[config.mk]
export PLATFORM = asap7
export DESIGN_NAME = rst_request
export DESIGN_NICKNAME = d
export VERILOG_FILES = /design/src/rtl/rst_request_pkg.sv /design/src/rtl/rst_request_sync_2ff.sv /design/src/rtl/rst_request.sv
export SDC_FILE = /design/constraint.sdc
export NUM_CORES = 1
export LEC_CHECK = 0
export BUFFER_PORTS_ARGS = -buffer_cell BUFx2_ASAP7_75t_R
export CORE_ASPECT_RATIO = 2
export CORE_MARGIN = 1
export CORE_UTILIZATION = 40
export CORNER = WC
export CTS_CLUSTER_SIZE = 24
export DETAILED_ROUTE_END_ITERATION = 6
export GPL_ROUTABILITY_DRIVEN = 0
export GPL_TIMING_DRIVEN = 0
export PLACE_DENSITY = 0.63
export SLEW_MARGIN = 30
export SYNTH_ARGS = -nofsm -noshare
export SYNTH_HDL_FRONTEND = slang
export SYNTH_HIERARCHICAL = 1
export SYNTH_MINIMUM_KEEP_SIZE = 0
export SYNTH_SLANG_ARGS = --single-unit
[constraint.sdc]
# times in ps, capacitances in fF
create_clock -name clk -period 1530 [get_ports clk]
set_input_delay 153 -clock clk [delete_from_list [all_inputs] [get_ports clk]]
set_output_delay 153 -clock clk [all_outputs]
set_load 1 [all_outputs]
[src/rtl/rst_request_pkg.sv]
// -----------------------------------------------------------------------------
// rst_request_pkg
// Shared definitions for the reset-request block: FSM state encoding, request
// cause codes, counter width, real/simulation timer constants and small
// helper functions used to pick timer limits and step counters.
// -----------------------------------------------------------------------------
package rst_request_pkg;

    typedef enum logic [1:0] {
        ST_IDLE       = 2'd0,
        ST_PRESS_DB   = 2'd1,
        ST_ASSERT     = 2'd2,
        ST_RELEASE_DB = 2'd3
    } state_t;

    typedef enum logic [1:0] {
        CAUSE_NONE     = 2'b00,
        CAUSE_BUTTON   = 2'b01,
        CAUSE_WATCHDOG = 2'b10
    } cause_t;

    localparam int CNT_W = 16;

    // Timer lengths in clk cycles: hardware values and shortened values
    // for simulation.
    localparam int unsigned DEBOUNCE_REAL = 10000;
    localparam int unsigned DEBOUNCE_SIM  = 4;
    localparam int unsigned PULSE_REAL    = 1000;
    localparam int unsigned PULSE_SIM     = 3;
    localparam int unsigned WDT_REAL      = 50000;
    localparam int unsigned WDT_SIM       = 20;

    function automatic int unsigned timer_sel(input bit sim,
                                              input int unsigned sim_cycles,
                                              input int unsigned real_cycles);
        return sim ? sim_cycles : real_cycles;
    endfunction

    // Counters stick at all-ones instead of wrapping back to zero.
    function automatic logic [CNT_W-1:0] sat_inc(input logic [CNT_W-1:0] v);
        return (v == {CNT_W{1'b1}}) ? v : v + CNT_W'(1);
    endfunction

endpackage

[src/rtl/rst_request_sync_2ff.sv]
// -----------------------------------------------------------------------------
// sync_2ff
// Two-flop synchronizer bringing an asynchronous level into the clk domain.
// Ports:
//   clk      - destination clock
//   rst_n    - asynchronous active-low reset, both flops clear to 0
//   d        - asynchronous input
//   q        - synchronized output (two clk cycles of latency)
// -----------------------------------------------------------------------------
module sync_2ff (
    input  logic clk,
    input  logic rst_n,
    input  logic d,
    output logic q
);

    logic meta_reg;
    logic sync_reg;

    always_ff @(posedge clk or negedge rst_n) begin
        if (!rst_n) begin
            meta_reg <= 1'b0;
            sync_reg <= 1'b0;
        end else begin
            meta_reg <= d;
            sync_reg <= meta_reg;
        end
    end

    assign q = sync_reg;

endmodule

[src/rtl/rst_request.sv]
// -----------------------------------------------------------------------------
// rst_request
// Generates an active-low reset request from a debounced push-button or from
// a watchdog timeout. A button press must be stable for the debounce window
// before a pulse is issued, and the button must then be released (and stay
// released for a debounce window) before another press is accepted, so a
// held button yields a single request.
// Ports:
//   clk        - system clock, rising edge
//   rst_n      - asynchronous active-low reset
//   btn_in     - raw asynchronous push-button, active-high
//   wdt_en     - watchdog enable (synchronous)
//   wdt_kick   - single-cycle watchdog service strobe
//   rst_req_n  - registered active-low reset request
//   cause      - source of the last request (00 none, 01 button, 10 watchdog)
//   busy       - high whenever the FSM is not idle
// -----------------------------------------------------------------------------
module rst_request
    import rst_request_pkg::*;
#(
    parameter bit SIMULATION = 1'b0
) (
    input  logic       clk,
    input  logic       rst_n,
    input  logic       btn_in,
    input  logic       wdt_en,
    input  logic       wdt_kick,
    output logic       rst_req_n,
    output logic [1:0] cause,
    output logic       busy
);

    localparam int unsigned DEBOUNCE_MS  = timer_sel(SIMULATION, DEBOUNCE_SIM, DEBOUNCE_REAL);
    localparam int unsigned PULSE_CYCLES = timer_sel(SIMULATION, PULSE_SIM, PULSE_REAL);
    localparam int unsigned WDT_CYCLES   = timer_sel(SIMULATION, WDT_SIM, WDT_REAL);

    // Counters are compared for equality against the last count value.
    localparam logic [CNT_W-1:0] DB_LAST    = CNT_W'(DEBOUNCE_MS - 1);
    localparam logic [CNT_W-1:0] PULSE_LAST = CNT_W'(PULSE_CYCLES - 1);
    localparam logic [CNT_W-1:0] WDT_LAST   = CNT_W'(WDT_CYCLES - 1);

    logic             btn_sync;
    state_t           state_reg, state_next;
    logic [CNT_W-1:0] tmr_reg, tmr_next;   // debounce / pulse-width timer
    logic [CNT_W-1:0] wdt_reg, wdt_next;
    cause_t           cause_reg, cause_next;
    logic             rst_req_n_reg, rst_req_n_next;
    logic             wdt_expire;

    sync_2ff u_btn_sync (
        .clk   (clk),
        .rst_n (rst_n),
        .d     (btn_in),
        .q     (btn_sync)
    );

    // State register and all timing state.
    always_ff @(posedge clk or negedge rst_n) begin
        if (!rst_n) begin
            state_reg     <= ST_IDLE;
            tmr_reg       <= '0;
            wdt_reg       <= '0;
            cause_reg     <= CAUSE_NONE;
            rst_req_n_reg <= 1'b1;
        end else begin
            state_reg     <= state_next;
            tmr_reg       <= tmr_next;
            wdt_reg       <= wdt_next;
            cause_reg     <= cause_next;
            rst_req_n_reg <= rst_req_n_next;
        end
    end

    // Next-state and counter logic.
    always_comb begin
        state_next = state_reg;
        tmr_next   = tmr_reg;
        cause_next = cause_reg;

        // A kick on the expiry cycle suppresses the timeout.
        wdt_expire = (state_reg == ST_IDLE) && wdt_en && !wdt_kick && (wdt_reg == WDT_LAST);

        case (state_reg)
            ST_IDLE: begin
                // Watchdog takes priority over a simultaneous button press.
                if (wdt_expire) begin
                    state_next = ST_ASSERT;
                    tmr_next   = '0;
                    cause_next = CAUSE_WATCHDOG;
                end else if (btn_sync) begin
                    state_next = ST_PRESS_DB;
                    tmr_next   = '0;
                end
            end
            ST_PRESS_DB: begin
                if (!btn_sync) begin
                    state_next = ST_IDLE;
                    tmr_next   = '0;
                end else if (tmr_reg == DB_LAST) begin
                    state_next = ST_ASSERT;
                    tmr_next   = '0;
                    cause_next = CAUSE_BUTTON;
                end else begin
                    tmr_next = sat_inc(tmr_reg);
                end
            end
            ST_ASSERT: begin
                if (tmr_reg == PULSE_LAST) begin
                    tmr_next   = '0;
                    state_next = (cause_reg == CAUSE_BUTTON) ? ST_RELEASE_DB : ST_IDLE;
                end else begin
                    tmr_next = sat_inc(tmr_reg);
                end
            end
            ST_RELEASE_DB: begin
                // Any high sample restarts the release window.
                if (btn_sync) begin
                    tmr_next = '0;
                end else if (tmr_reg == DB_LAST) begin
                    state_next = ST_IDLE;
                    tmr_next   = '0;
                end else begin
                    tmr_next = sat_inc(tmr_reg);
                end
            end
            default: begin
                state_next = ST_IDLE;
                tmr_next   = '0;
            end
        endcase

        // Watchdog only runs while idle and enabled.
        if ((state_reg != ST_IDLE) || !wdt_en || wdt_kick || wdt_expire) begin
            wdt_next = '0;
        end else begin
            wdt_next = sat_inc(wdt_reg);
        end
    end

    // Outputs. The request is registered from the next state so it changes on
    // the same edge as the state and never glitches.
    always_comb begin
        rst_req_n_next = (state_next != ST_ASSERT);
        busy           = (state_reg != ST_IDLE);
    end

    assign rst_req_n = rst_req_n_reg;
    assign cause     = cause_reg;

endmodule

---- Yosys cells after proc, flatten, opt, wreduce, memory -nomap -nowiden ----
Cells that the tools add are included.
Widths: inputs -> output; s select.
storage, ports and cells
  register bits after elaboration ......... 39
  output and inout port bits .............. 4
  input port bits ......................... 5
operators by class
  mux-type cells .......................... 23
  reduce and logical (&&, ||, !) cells .... 12
  eq/ne operators ......................... 15
  $add $sub $neg .......................... 2
operators by type and width
  kind                   number
  $mux 16                9
  $pmux 16 s4            1
  $eq 16x16->1 const B   3
  $add 16x1->16 const B  2
  $mux 2                 11
  $eq 16x10->1 const B   1
  $eq 16x14->1 const B   1
  $ne 2x2->1 const B     4
  $pmux 2 s4             1
  $eq 2x1->1 const B     2
  $eq 2x2->1 const B     2
  $pmux 2 s2             1
  $reduce_and 4->1       1
  $reduce_bool 2->1      2
  $logic_and 1x1->1      3
  $logic_or 1x1->1       3
  $ne 3x2->1 const B     1
  $logic_not 1->1        2
  $logic_not 2->1        1
  $ne 2x1->1 const B     1

---- Depth between registers and ports, before layout ----
Gate-level depths: netlist of run 1.
  word-level depth ........................ 7
  depth in mapped cells ................... 9
  mapped depth without buffers ............ 6

---- By module ----
The synthesis of run 1 kept the hierarchy.
by module, submodules not included
  module       seq. area each (µm²)  area each (µm²)  instances  cells each
  rst_request  14.026                32.528           1          226
  sync_2ff     0.758                 0.948            1          5

---- Least setup slack after synthesis of run 1 ----
OpenSTA, ideal clock, no wires.
  path kind ............................... flip-flop to flip-flop
  from .................................... register wdt_reg[8]
  to ...................................... register tmr_reg[11]
  setup slack ............................. 1,007.8 ps
  clock period less this slack ............ 522.2 ps
  library setup time ...................... 10.6 ps
  arrival ................................. 511.6 ps
  stages on the path, launching flop included .. 9
  required time ........................... 1,519.4 ps
  buffers on the path ..................... 2
  cell sequence ........................... DFFASRHQNx1 > OR2x2 > OR5x1 > OR5x1 > BUFx6f > NAND2x2 > NAND2x2 > OA211x2 > BUFx6f
on the way
  longest elaborated chain between the ends .. 4
  elaborated cells on any way between the ends .. 5
  classes of those cells .................. 2 x eq/ne; 2 x mux; 1 x reduce/logical
ends and longest elaborated chain
  element                 RTL line           text
  start, declared         rst_request.sv:45  logic [CNT_W-1:0] wdt_reg, wdt_next;
  start signal, assigned  rst_request.sv:68  wdt_reg <= wdt_next;
  $eq 16x16->1 (*)        rst_request.sv:81  wdt_expire = (state_reg == ST_IDLE) && wdt_en && !wdt_kick && (wdt_reg == WDT_LAST);
  $logic_and 1x1->1 (*)   rst_request.sv:81
  $mux 16                 rst_request.sv:86  if (wdt_expire) begin
  $pmux 16 s4             rst_request.sv:83  case (state_reg)
  end signal, assigned    rst_request.sv:67  tmr_reg <= tmr_next;
  end, declared           rst_request.sv:44  logic [CNT_W-1:0] tmr_reg, tmr_next;
Mark *: on every way between the ends. The rest lies on a longest branch, timed or not.
A chain may end at the register's enable or synchronous reset.

---- Worst setup path after layout of run 1 ----
Same ends and word-level chain as after synthesis.

==> run metrics, run 1 <==
CP Launch Type=register; share of layout cells above drive strength 1=0.2958; synth cell count leaders=39 x DFFASRHQNx1, 26 x INVx1, 13 x AND2x2, 13 x AO21x1, 13 x OR3x1; CP max stage delay=125 ps; Synth async-reset ratio=1.000; Cell Pwr Density=837.3 nW/um^2; Worst EP required=1611 ps; Mapped Area=33.48 um^2; worst min path class=in -> reg; CTS sink count=39; slew margin rel.=0.4171; Setup TNS Final=0 ps; vias in the first global route=2215; Final period util=0.3636; Crit Path Max Fanout=8; FP Rows=47; Area growth syn-to-layout=17.42%; drt first pass iters=2; Max Clock Skew=5.968 ps; post-route minimum period=556.2 ps; global-route wire length before repair=987 um; Via density=5.910; register clock-pin slew on the reported worst setup and hold paths=36 ps; largest net degree at the start of global routing=40; Max Slew Vio Count=0; CTS tree=done; core area=81.55 um^2; largest cells by area after synthesis=DFFASRHQNx1 44%, OAI21x1 3.5%, AND2x2 3.4%, AO21x1 3.4%, INVx1 3.4%; synthesis warning total=33; port buffer count=8; most numerous cell in the Yosys netlist=DFFASRHQNx1; Synth area leader=DFFASRHQNx1; R2R cell count=8; CP Depth=8; H-tree depth=2; Final ANT Viol Nets=0; Crit path max-delay family=simple AND/OR/NAND/NOR gates; root buf cell=BUFx4; area share of the largest cell type after synthesis=0.4416; WL/cell=1.545 um; DRC Markers=0; syn avg cell area=0.1449 um^2; Antenna diodes=0; Top Ports=9; max cap viols=0; WP buf/inv=2; FF+latch count, synth=39; post-detail-place hpwl=436.2 um; worst vdd ir=0.3656 mV; cts repair resizes=0; WP data arrival=637 ps; Die H=14.94 um; Pleak=399.4 nW; CP cell instances=OR2x2, OR5x1, OR5x1, BUFx6f, NAND2x2, NAND2x2, OA211x2, BUFx6f; Hold Buf Count CTS=0; all-layer global routing usage=0.06269; sequential-to-total area share from yosys stat=0.4416; critical path's slowest cell=DFFASRHQNx1; Max Freq=1798 MHz; hold path cells=1; vias post-DR=2234; Total Die Area=126.5 um^2; Die W=8.468 um; Initial Utilization=0.4105; Cell variety after synth=36; critical setup path kind=reg -> reg; total wire length=584 um; power after layout=0.03291 mW; postcts setup bufs=0; actual slew at the worst max-slew pin=186.5 ps; Longest Clk Path Bufs=2; ys flop type=DFFASRHQNx1; worst skew pair latency=82 ps; endpoint type of the worst setup path=register; filler cell count=441; Detailed Route Iter0 Violations=50; Setup violations, final=0; TritonCTS buffer count=5; Cells after Synth=231; Final Hold Fails=0; status=complete, no violations; total gr overflow=0; RSZ-0062 raised after global routing=no; final net count=288
## placed cells by master (no fill, tap or decap), drive strengths merged, types with 10 or more instances in the layout
master and count:
TIEHI 39, INV 29, OR3 13, DFFASRHQN 39, AO21 14, OR4 10
AND2 13, OAI21 10, BUF 27
## layout make-up
class                           count  area [um^2]  area share
Multi-Input combinational cell    150        16.26      0.4136
Timing Repair Buffer                8       0.5978     0.01521
Sequential cell                    39        14.78      0.3761
Clock buffer                        7       0.7873     0.02003
Clock inverter                      1      0.08748    0.002226
Tie cell                           39        1.706     0.04340
Buffer                             12        1.064     0.02708
Inverter                           28        1.283     0.03264
Tap cell                           94        2.741     0.06973
## stage by stage
step	instance area (um^2)	hold WS (ps)	utilization	cells	setup slack, ps
floorplan	35.09	74.25	-	268	1008
global placement	38.42	74.22	0.4711	370	974.0
detailed placement	38.43	75.22	0.4713	370	973.8
CTS	39.31	64.69	0.4820	378	973.4
global route	39.31	60.02	0.4820	378	955.4
finish	39.31	67.03	0.4820	378	973.8
## report_power, final
part           switching (mW)  internal, mW  total [mW]
Combinational         0.00157      0.000819     0.00269
Sequential           0.000320        0.0142      0.0146
Clock                 0.00808       0.00752      0.0156
## final timing paths
path                                startpoint                  end  slack [ps]
min in group asynchronous                rst_n           tmr_reg[1]          91
max                                 wdt_reg[8]          tmr_reg[11]         974
max reg2reg                         wdt_reg[8]          tmr_reg[11]         974
max in group asynchronous                rst_n            rst_req_n        1341
min                                     btn_in  u_btn_sync/meta_reg          67
min reg2reg                u_btn_sync/meta_reg         u_btn_sync/q          74
## cells by family after synthesis
kind of cell | after synthesis | share of synthesized area
other cells | 2 | 0.002613
simple gates | 90 | 0.2674
buf+inv | 40 | 0.07012
xor+xnor | 11 | 0.05270
flops | 39 | 0.4416
fa+ha+maj | 1 | 0.003920
compound gates | 48 | 0.1616
## metal layers
| metal | share of wire | vias to the layer above | routed length, um | track usage |
|---|---|---|---|---|
| M1 | - | 859 | - | - |
| M2 | 0.32 | 1294 | 185 | 0.1093 |
| M3 | 0.62 | 67 | 361 | 0.1528 |
| M4 | 0.036 | 14 | 21 | 0.01428 |
| M5 | 0.027 | 0 | 16 | 0.02202 |
| M6 | 0 | 0 | 0 | 0 |
| M7 | 0 | - | 0 | 0 |
(Power assumes the default switching activity.)
==> run 2: changes to the inputs <==
==> constraint.sdc (replaced) <==
# times in ps, capacitances in fF
create_clock -name clk -period 580 [get_ports clk]
set_input_delay 58 -clock clk [delete_from_list [all_inputs] [get_ports clk]]
set_output_delay 58 -clock clk [all_outputs]
set_load 1 [all_outputs]
==> run 2 against run 1 <==
Against the previous run:
- setup slack worse by 950 ps
- largest cell class unchanged
- via count grew 0.45%
- count of clock-buffer cells in the layout unchanged
- combinational power increased to 2.6 times the previous value
- largest power group unchanged
- highest routed layer unchanged
- critical endpoint unchanged
- register-to-register slack got worse by 950 ps
==> run metrics, run 2 (synthesized netlist as in run 1, its figures left out) <==
drt first pass iters=2 (unchanged); commonest non-fill, non-tap cells in the layout=39 x DFFASRHQNx1, 39 x TIEHIx1, 26 x INVx1, 18 x BUFx2; power after layout=0.08644 mW (+160%); post-route insts no fill=381 (+0.79%); vias post-DR=2244 (+0.45%); vias in the first global route=2226 (+0.50%); Max Freq=1799 MHz (about the same); Top Ports=9 (unchanged); Final Hold Fails=0 (unchanged); Final period util=0.9583 (+0.5948); endpoint type of the worst setup path=register; final core occ=0.4847 (+0.002682); final instance area=39.53 um^2 (+0.56%); root buf cell=BUFx4; TritonCTS buffer count=5 (unchanged); Die H=14.94 um (unchanged); H-tree depth=2 (unchanged); Via density=5.890 (-0.34%); Setup TNS Final=0 ps (unchanged); WL M2=181 um (-2.2%); largest net degree at the start of global routing=40 (unchanged); slew margin rel.=0.4201 (+0.002982); all-layer global routing usage=0.06269 (unchanged); DP Area=38.43 um^2 (unchanged); Pleak=402.2 nW (+0.71%); CP Launch Type=register; Detailed Route Iter0 Violations=51 (+2.0%); post-detail-place hpwl=436.2 um (unchanged); worst skew pair latency=82 ps (about the same); actual slew at the worst max-slew pin=185.6 ps (-0.9542 ps); FP Rows=47 (unchanged); max cap viols=0 (unchanged); share of layout cells above drive strength 1=0.3031 (+0.007361); critical setup path kind=reg -> reg; Max Slew Vio Count=0 (unchanged); Worst EP required=661 ps (-950 ps); Cell Pwr Density=2187 nW/um^2 (+160%); worst vdd ir=0.9638 mV (+160%); Die W=8.468 um (unchanged); CTS tree=done; Initial Utilization=0.4105 (unchanged); post-route minimum period=555.8 ps (-0.4224 ps); cts repair resizes=0 (unchanged); Final ANT Viol Nets=0 (unchanged); WL/cell=1.525 um (-1.3%); M3 wire length=359 um (-0.55%); placed cells=370 (unchanged); RSZ-0062 raised after global routing=no; core area=81.55 um^2 (unchanged); global-route wire length before repair=987 um (unchanged); DRC Markers=0 (unchanged); Antenna diodes=0 (unchanged); total wire length=581 um (-0.51%); Area growth syn-to-layout=18.07%; Total Die Area=126.5 um^2 (unchanged); port buffer count=8 (unchanged); final net count=291 (+1.0%); total gr overflow=0 (unchanged); status=complete, no violations; Max Clock Skew=6.291 ps (+0.3233 ps); Setup violations, final=0 (unchanged); Crit Path Max Fanout=8 (unchanged); worst min path class=in -> async; M4 wire len=23 um (+9.5%); postcts setup bufs=0 (unchanged); Longest Clk Path Bufs=2 (unchanged); register clock-pin slew on the reported worst setup and hold paths=38 ps (about the same); CTS sink count=39 (unchanged); WP data arrival=637 ps (about the same)
## run 2: cell count changes in the layout (fill, tap and decap cells not counted)
cell	delta
BUFx2	+3
## run 2: power by group
group	internal (mW)	switching (mW)	leakage (nW)	total, mW
Sequential	0.0375	0.000846	77.3	0.0384
Combinational	0.00236	0.00419	310	0.00686
Clock	0.0198	0.0213	14.9	0.0412
Total	0.0597	0.0264	402	0.0864
## run 2: metal layers
| layer | GRT usage | part of all wire | vias to the layer above |
|---|---|---|---|
| M5 | 0.02202 | 0.028 | 0 |
| M4 | 0.01462 | 0.040 | 14 |
| M7 | 0 | 0 | - |
| M2 | 0.1089 | 0.31 | 1295 |
| M1 | - | - | 865 |
| M6 | 0 | 0 | 0 |
| M3 | 0.1528 | 0.62 | 70 |
## run 2: worst paths after layout
path	from	to	slack, ps	cells after the start
worst max-delay path	wdt_reg[8]	tmr_reg[11]	24	8
worst min-delay path	rst_n	tmr_reg[1]	18	2
worst max register to register	wdt_reg[8]	tmr_reg[11]	24	8
worst min register to register	u_btn_sync/meta_reg	u_btn_sync/q	74	1
max in group asynchronous	rst_n	rst_req_n	462	2
min in group clk	btn_in	u_btn_sync/meta_reg	25	3
## run 2: final cells by class
class | count | area, um^2
tie | 39 | 1.706
clock buffer | 7 | 0.7873
fill | 445 | 42.02
sequential | 39 | 14.78
tap | 94 | 2.741
buffer | 12 | 1.064
clock inverter | 1 | 0.08748
timing repair buffer | 11 | 0.8165
multi-input combinational | 150 | 16.26
inverter | 28 | 1.283
## run 2: stage by stage
stage | hold WS, ps | setup WS (ps)
floorplan | 15.16 | 57.78
global placement | 64.72 | 24.01
detailed placement | 64.92 | 23.85
CTS | 22.06 | 23.35
global route | 17.90 | 5.407
finish | 17.59 | 24.18
## run 2: critical path, stage by stage, from the launching register on
cell and delay (ps):
DFFASRHQNx1 125, OR2x2 58, OR5x1 85, OR5x1 81, BUFx6f 36, NAND2x2 43
NAND2x2 32, OA211x2 66, BUFx6f 27
## run 2: what timing repair did
item                                   CTS  global route
hold buffers                             3             0
setup endpoints to repair                0             0
endpoints found under the hold margin    5             0
==> run 3: changes to the inputs <==
--- a/config.mk
+++ b/config.mk
@@ -8,14 +8,14 @@
 export BUFFER_PORTS_ARGS = -buffer_cell BUFx2_ASAP7_75t_R
 export CORE_ASPECT_RATIO = 2
 export CORE_MARGIN = 1
-export CORE_UTILIZATION = 40
+export CORE_UTILIZATION = 30
 export CORNER = WC
 export CTS_CLUSTER_SIZE = 24
 export DETAILED_ROUTE_END_ITERATION = 6
 export GPL_ROUTABILITY_DRIVEN = 0
 export GPL_TIMING_DRIVEN = 0
-export PLACE_DENSITY = 0.63
-export SLEW_MARGIN = 30
+export PLACE_DENSITY = 0.57
+export SLEW_MARGIN = 20
 export SYNTH_ARGS = -nofsm -noshare
 export SYNTH_HDL_FRONTEND = slang
 export SYNTH_HIERARCHICAL = 1
==> run 3 against run 2 <==
Against the previous run:
- count of clock-buffer cells in the layout unchanged
- die area increased by 27%
- final area rose by 1.0%
- sequential cell count did not move
- non-clock buffer count down 1
- combinational power fell by 0.7%
- total power fell by 0.82%
- utilization down 12 points
- clock skew decreased by 1.4 ps
- maximum frequency decreased by 0.28%
- critical endpoint unchanged
==> run metrics, run 3 (synthesized netlist as in run 1, its figures left out) <==
status=complete, no violations; reg2reg end=tmr_reg[11]; Setup TNS Final=0 ps (unchanged); Worst EP required=658 ps (-3 ps); endpoint type of the worst setup path=register; R2R cell count=8 (unchanged); worst skew pair latency=81 ps (about the same); largest net degree at the start of global routing=40 (unchanged); Total Die Area=160.4 um^2 (+27%); drt first pass iters=3 (+1); all-layer global routing usage=0.04534 (-0.01734); post-detail-place hpwl=402.4 um (-7.7%); Setup violations, final=0 (unchanged); Pleak=401.3 nW (-0.23%); CP max stage delay=125 ps (about the same); RSZ-0062 raised after global routing=no; flop-to-flop setup slack=23 ps (-2 ps); Final ANT Viol Nets=0 (unchanged); Worst setup endpoint=tmr_reg[11]; worst vdd ir=0.9387 mV (-2.6%); post-route minimum period=557.4 ps (+1.553 ps); core area=109.9 um^2 (+35%); Max Slew Vio Count=0 (unchanged); CTS tree=done; Die H=16.94 um (+13%); Longest Clk Path Bufs=2 (unchanged); WP buf/inv=2 (unchanged); root buf cell=BUFx4; CP Launch Type=register; DP Area=38.90 um^2 (+1.2%); Crit Path Max Fanout=8 (unchanged); clock network power share=0.473 (-0.003); vias in the first global route=2085 (-6.3%); Max Clock Skew=4.861 ps (-1.430 ps); commonest non-fill, non-tap cells in the layout=39 x DFFASRHQNx1, 39 x TIEHIx1, 26 x INVx1, 17 x BUFx2; Crit path max-delay family=simple AND/OR/NAND/NOR gates; critical path's slowest cell=DFFASRHQNx1; WP data arrival=635 ps (about the same); vias post-DR=2184 (-2.7%); WL/cell=1.422 um (-6.8%); placed cells=386 (+4.3%); Initial Utilization=0.3047 (-0.1058); global-route wire length before repair=932 um (-5.6%); CP Depth=8 (unchanged); final instance area=39.92 um^2 (+1.0%); CP cell instances=OR2x2, OR5x1, OR5x1, BUFx6f, NAND2x2, NAND2x2, OA211x2, BUFx6f; Area growth syn-to-layout=19.25%; final net count=290 (-0.34%); total gr overflow=0 (unchanged); H-tree depth=2 (unchanged); Antenna diodes=0 (unchanged); Via density=5.515 (-6.4%); post-route insts no fill=396 (+3.9%); Top Ports=9 (unchanged); cts repair resizes=0 (unchanged); critical path launch point=wdt_reg[8]; TritonCTS buffer count=5 (unchanged); max cap viols=0 (unchanged); Max Freq=1794 MHz (-0.28%); actual slew at the worst max-slew pin=182.3 ps (-3.244 ps); worst hold margin=2.445 ps (-15.14 ps); CTS sink count=39 (unchanged); Die W=9.469 um (+12%); Final Hold Fails=0 (unchanged); Final period util=0.9610 (+0.002677); sequential share of power=0.448 (+0.003); Cell Pwr Density=2147 nW/um^2 (-1.8%); DRC Markers=0 (unchanged); Net Sw Frac=0.2998 (-0.005106); critical setup path kind=reg -> reg; launching point of the worst reg2reg path=wdt_reg[8]; FP Rows=55 (+17%); internal power=0.05963 mW (about the same); register clock-pin slew on the reported worst setup and hold paths=35 ps (-3 ps); Net Switching=0.02570 mW (-2.5%); worst min path class=in -> async; port buffer count=8 (unchanged); Detailed Route Iter0 Violations=54 (+5.9%); share of layout cells above drive strength 1=0.3007 (-0.002437); slew margin rel.=0.4302 (+0.01014); total wire length=563 um (-3.1%); Logic pwr share=0.079 (about the same)
## run 3: cell types whose count changed in the layout (fill, tap and decap cells not counted), sizes merged
cell,before,now
BUF,30,29
## run 3: cell type report
class / count / area (um^2)
Buffer: 12 / 1.064
Clock buffer: 7 / 0.7873
Clock inverter: 1 / 0.08748
Fill cell: 541 / 69.94
Inverter: 28 / 1.283
Multi-Input combinational cell: 150 / 16.26
Sequential cell: 39 / 14.78
Tap cell: 110 / 3.208
Tie cell: 39 / 1.706
Timing Repair Buffer: 10 / 0.7436
## run 3: layer usage
metal / vias to the layer above / track usage / wire length [um]
M7: - / 0 / 0
M6: 0 / 0 / 0
M5: 0 / 0.01403 / 10
M4: 10 / 0.01342 / 27
M3: 60 / 0.09345 / 290
M2: 1251 / 0.1002 / 234
M1: 863 / - / -
## run 3: timing repair
item	CTS	global route
hold buffers	2	0
endpoints found under the setup margin	0	0
setup buffers	0	0
hold endpoints to repair	1	0
## run 3: worst reg2reg max path, stage delays in order (launching register included)
cell         delay [ps]
DFFASRHQNx1         125
OR2x2                57
OR5x1                86
OR5x1                81
BUFx6f               36
NAND2x2              44
NAND2x2              33
OA211x2              66
BUFx6f               28
## run 3: power by group through the flow
stage / combinational, mW / clock (mW) / sequential, mW
after floorplan: 0.00471 / 0 / 0.0394
after global placement: 0.00656 / 0 / 0.0395
after detailed placement: 0.00659 / 0 / 0.0395
after CTS: 0.00679 / 0.0417 / 0.0384
after global routing: 0.00726 / 0.0435 / 0.0384
final: 0.00681 / 0.0405 / 0.0384
## run 3: how the worst min path moves through the flow
stage / endpoint / slack (ps) / cells after the start
floorplan: rst_req_n / 15 / 0
global placement: u_btn_sync/meta_reg / 65 / 1
detailed placement: u_btn_sync/meta_reg / 65 / 1
CTS: state_reg[1] / 3 / 1
global route: tmr_reg[9] / 2 / 1
finish: tmr_reg[14] / 2 / 1
## run 3: metrics by stage
stage / utilization / worst slack, ps / power, mW
2_1_floorplan: - / 57.78 / 0.04413
3_3_place_gp: 0.3539 / 24.18 / 0.04606
3_5_place_dp: 0.3541 / 25.45 / 0.04612
4_1_cts: 0.3634 / 20.22 / 0.08691
5_1_grt: 0.3634 / 7.330 / 0.08914
6_report: 0.3634 / 22.63 / 0.08573
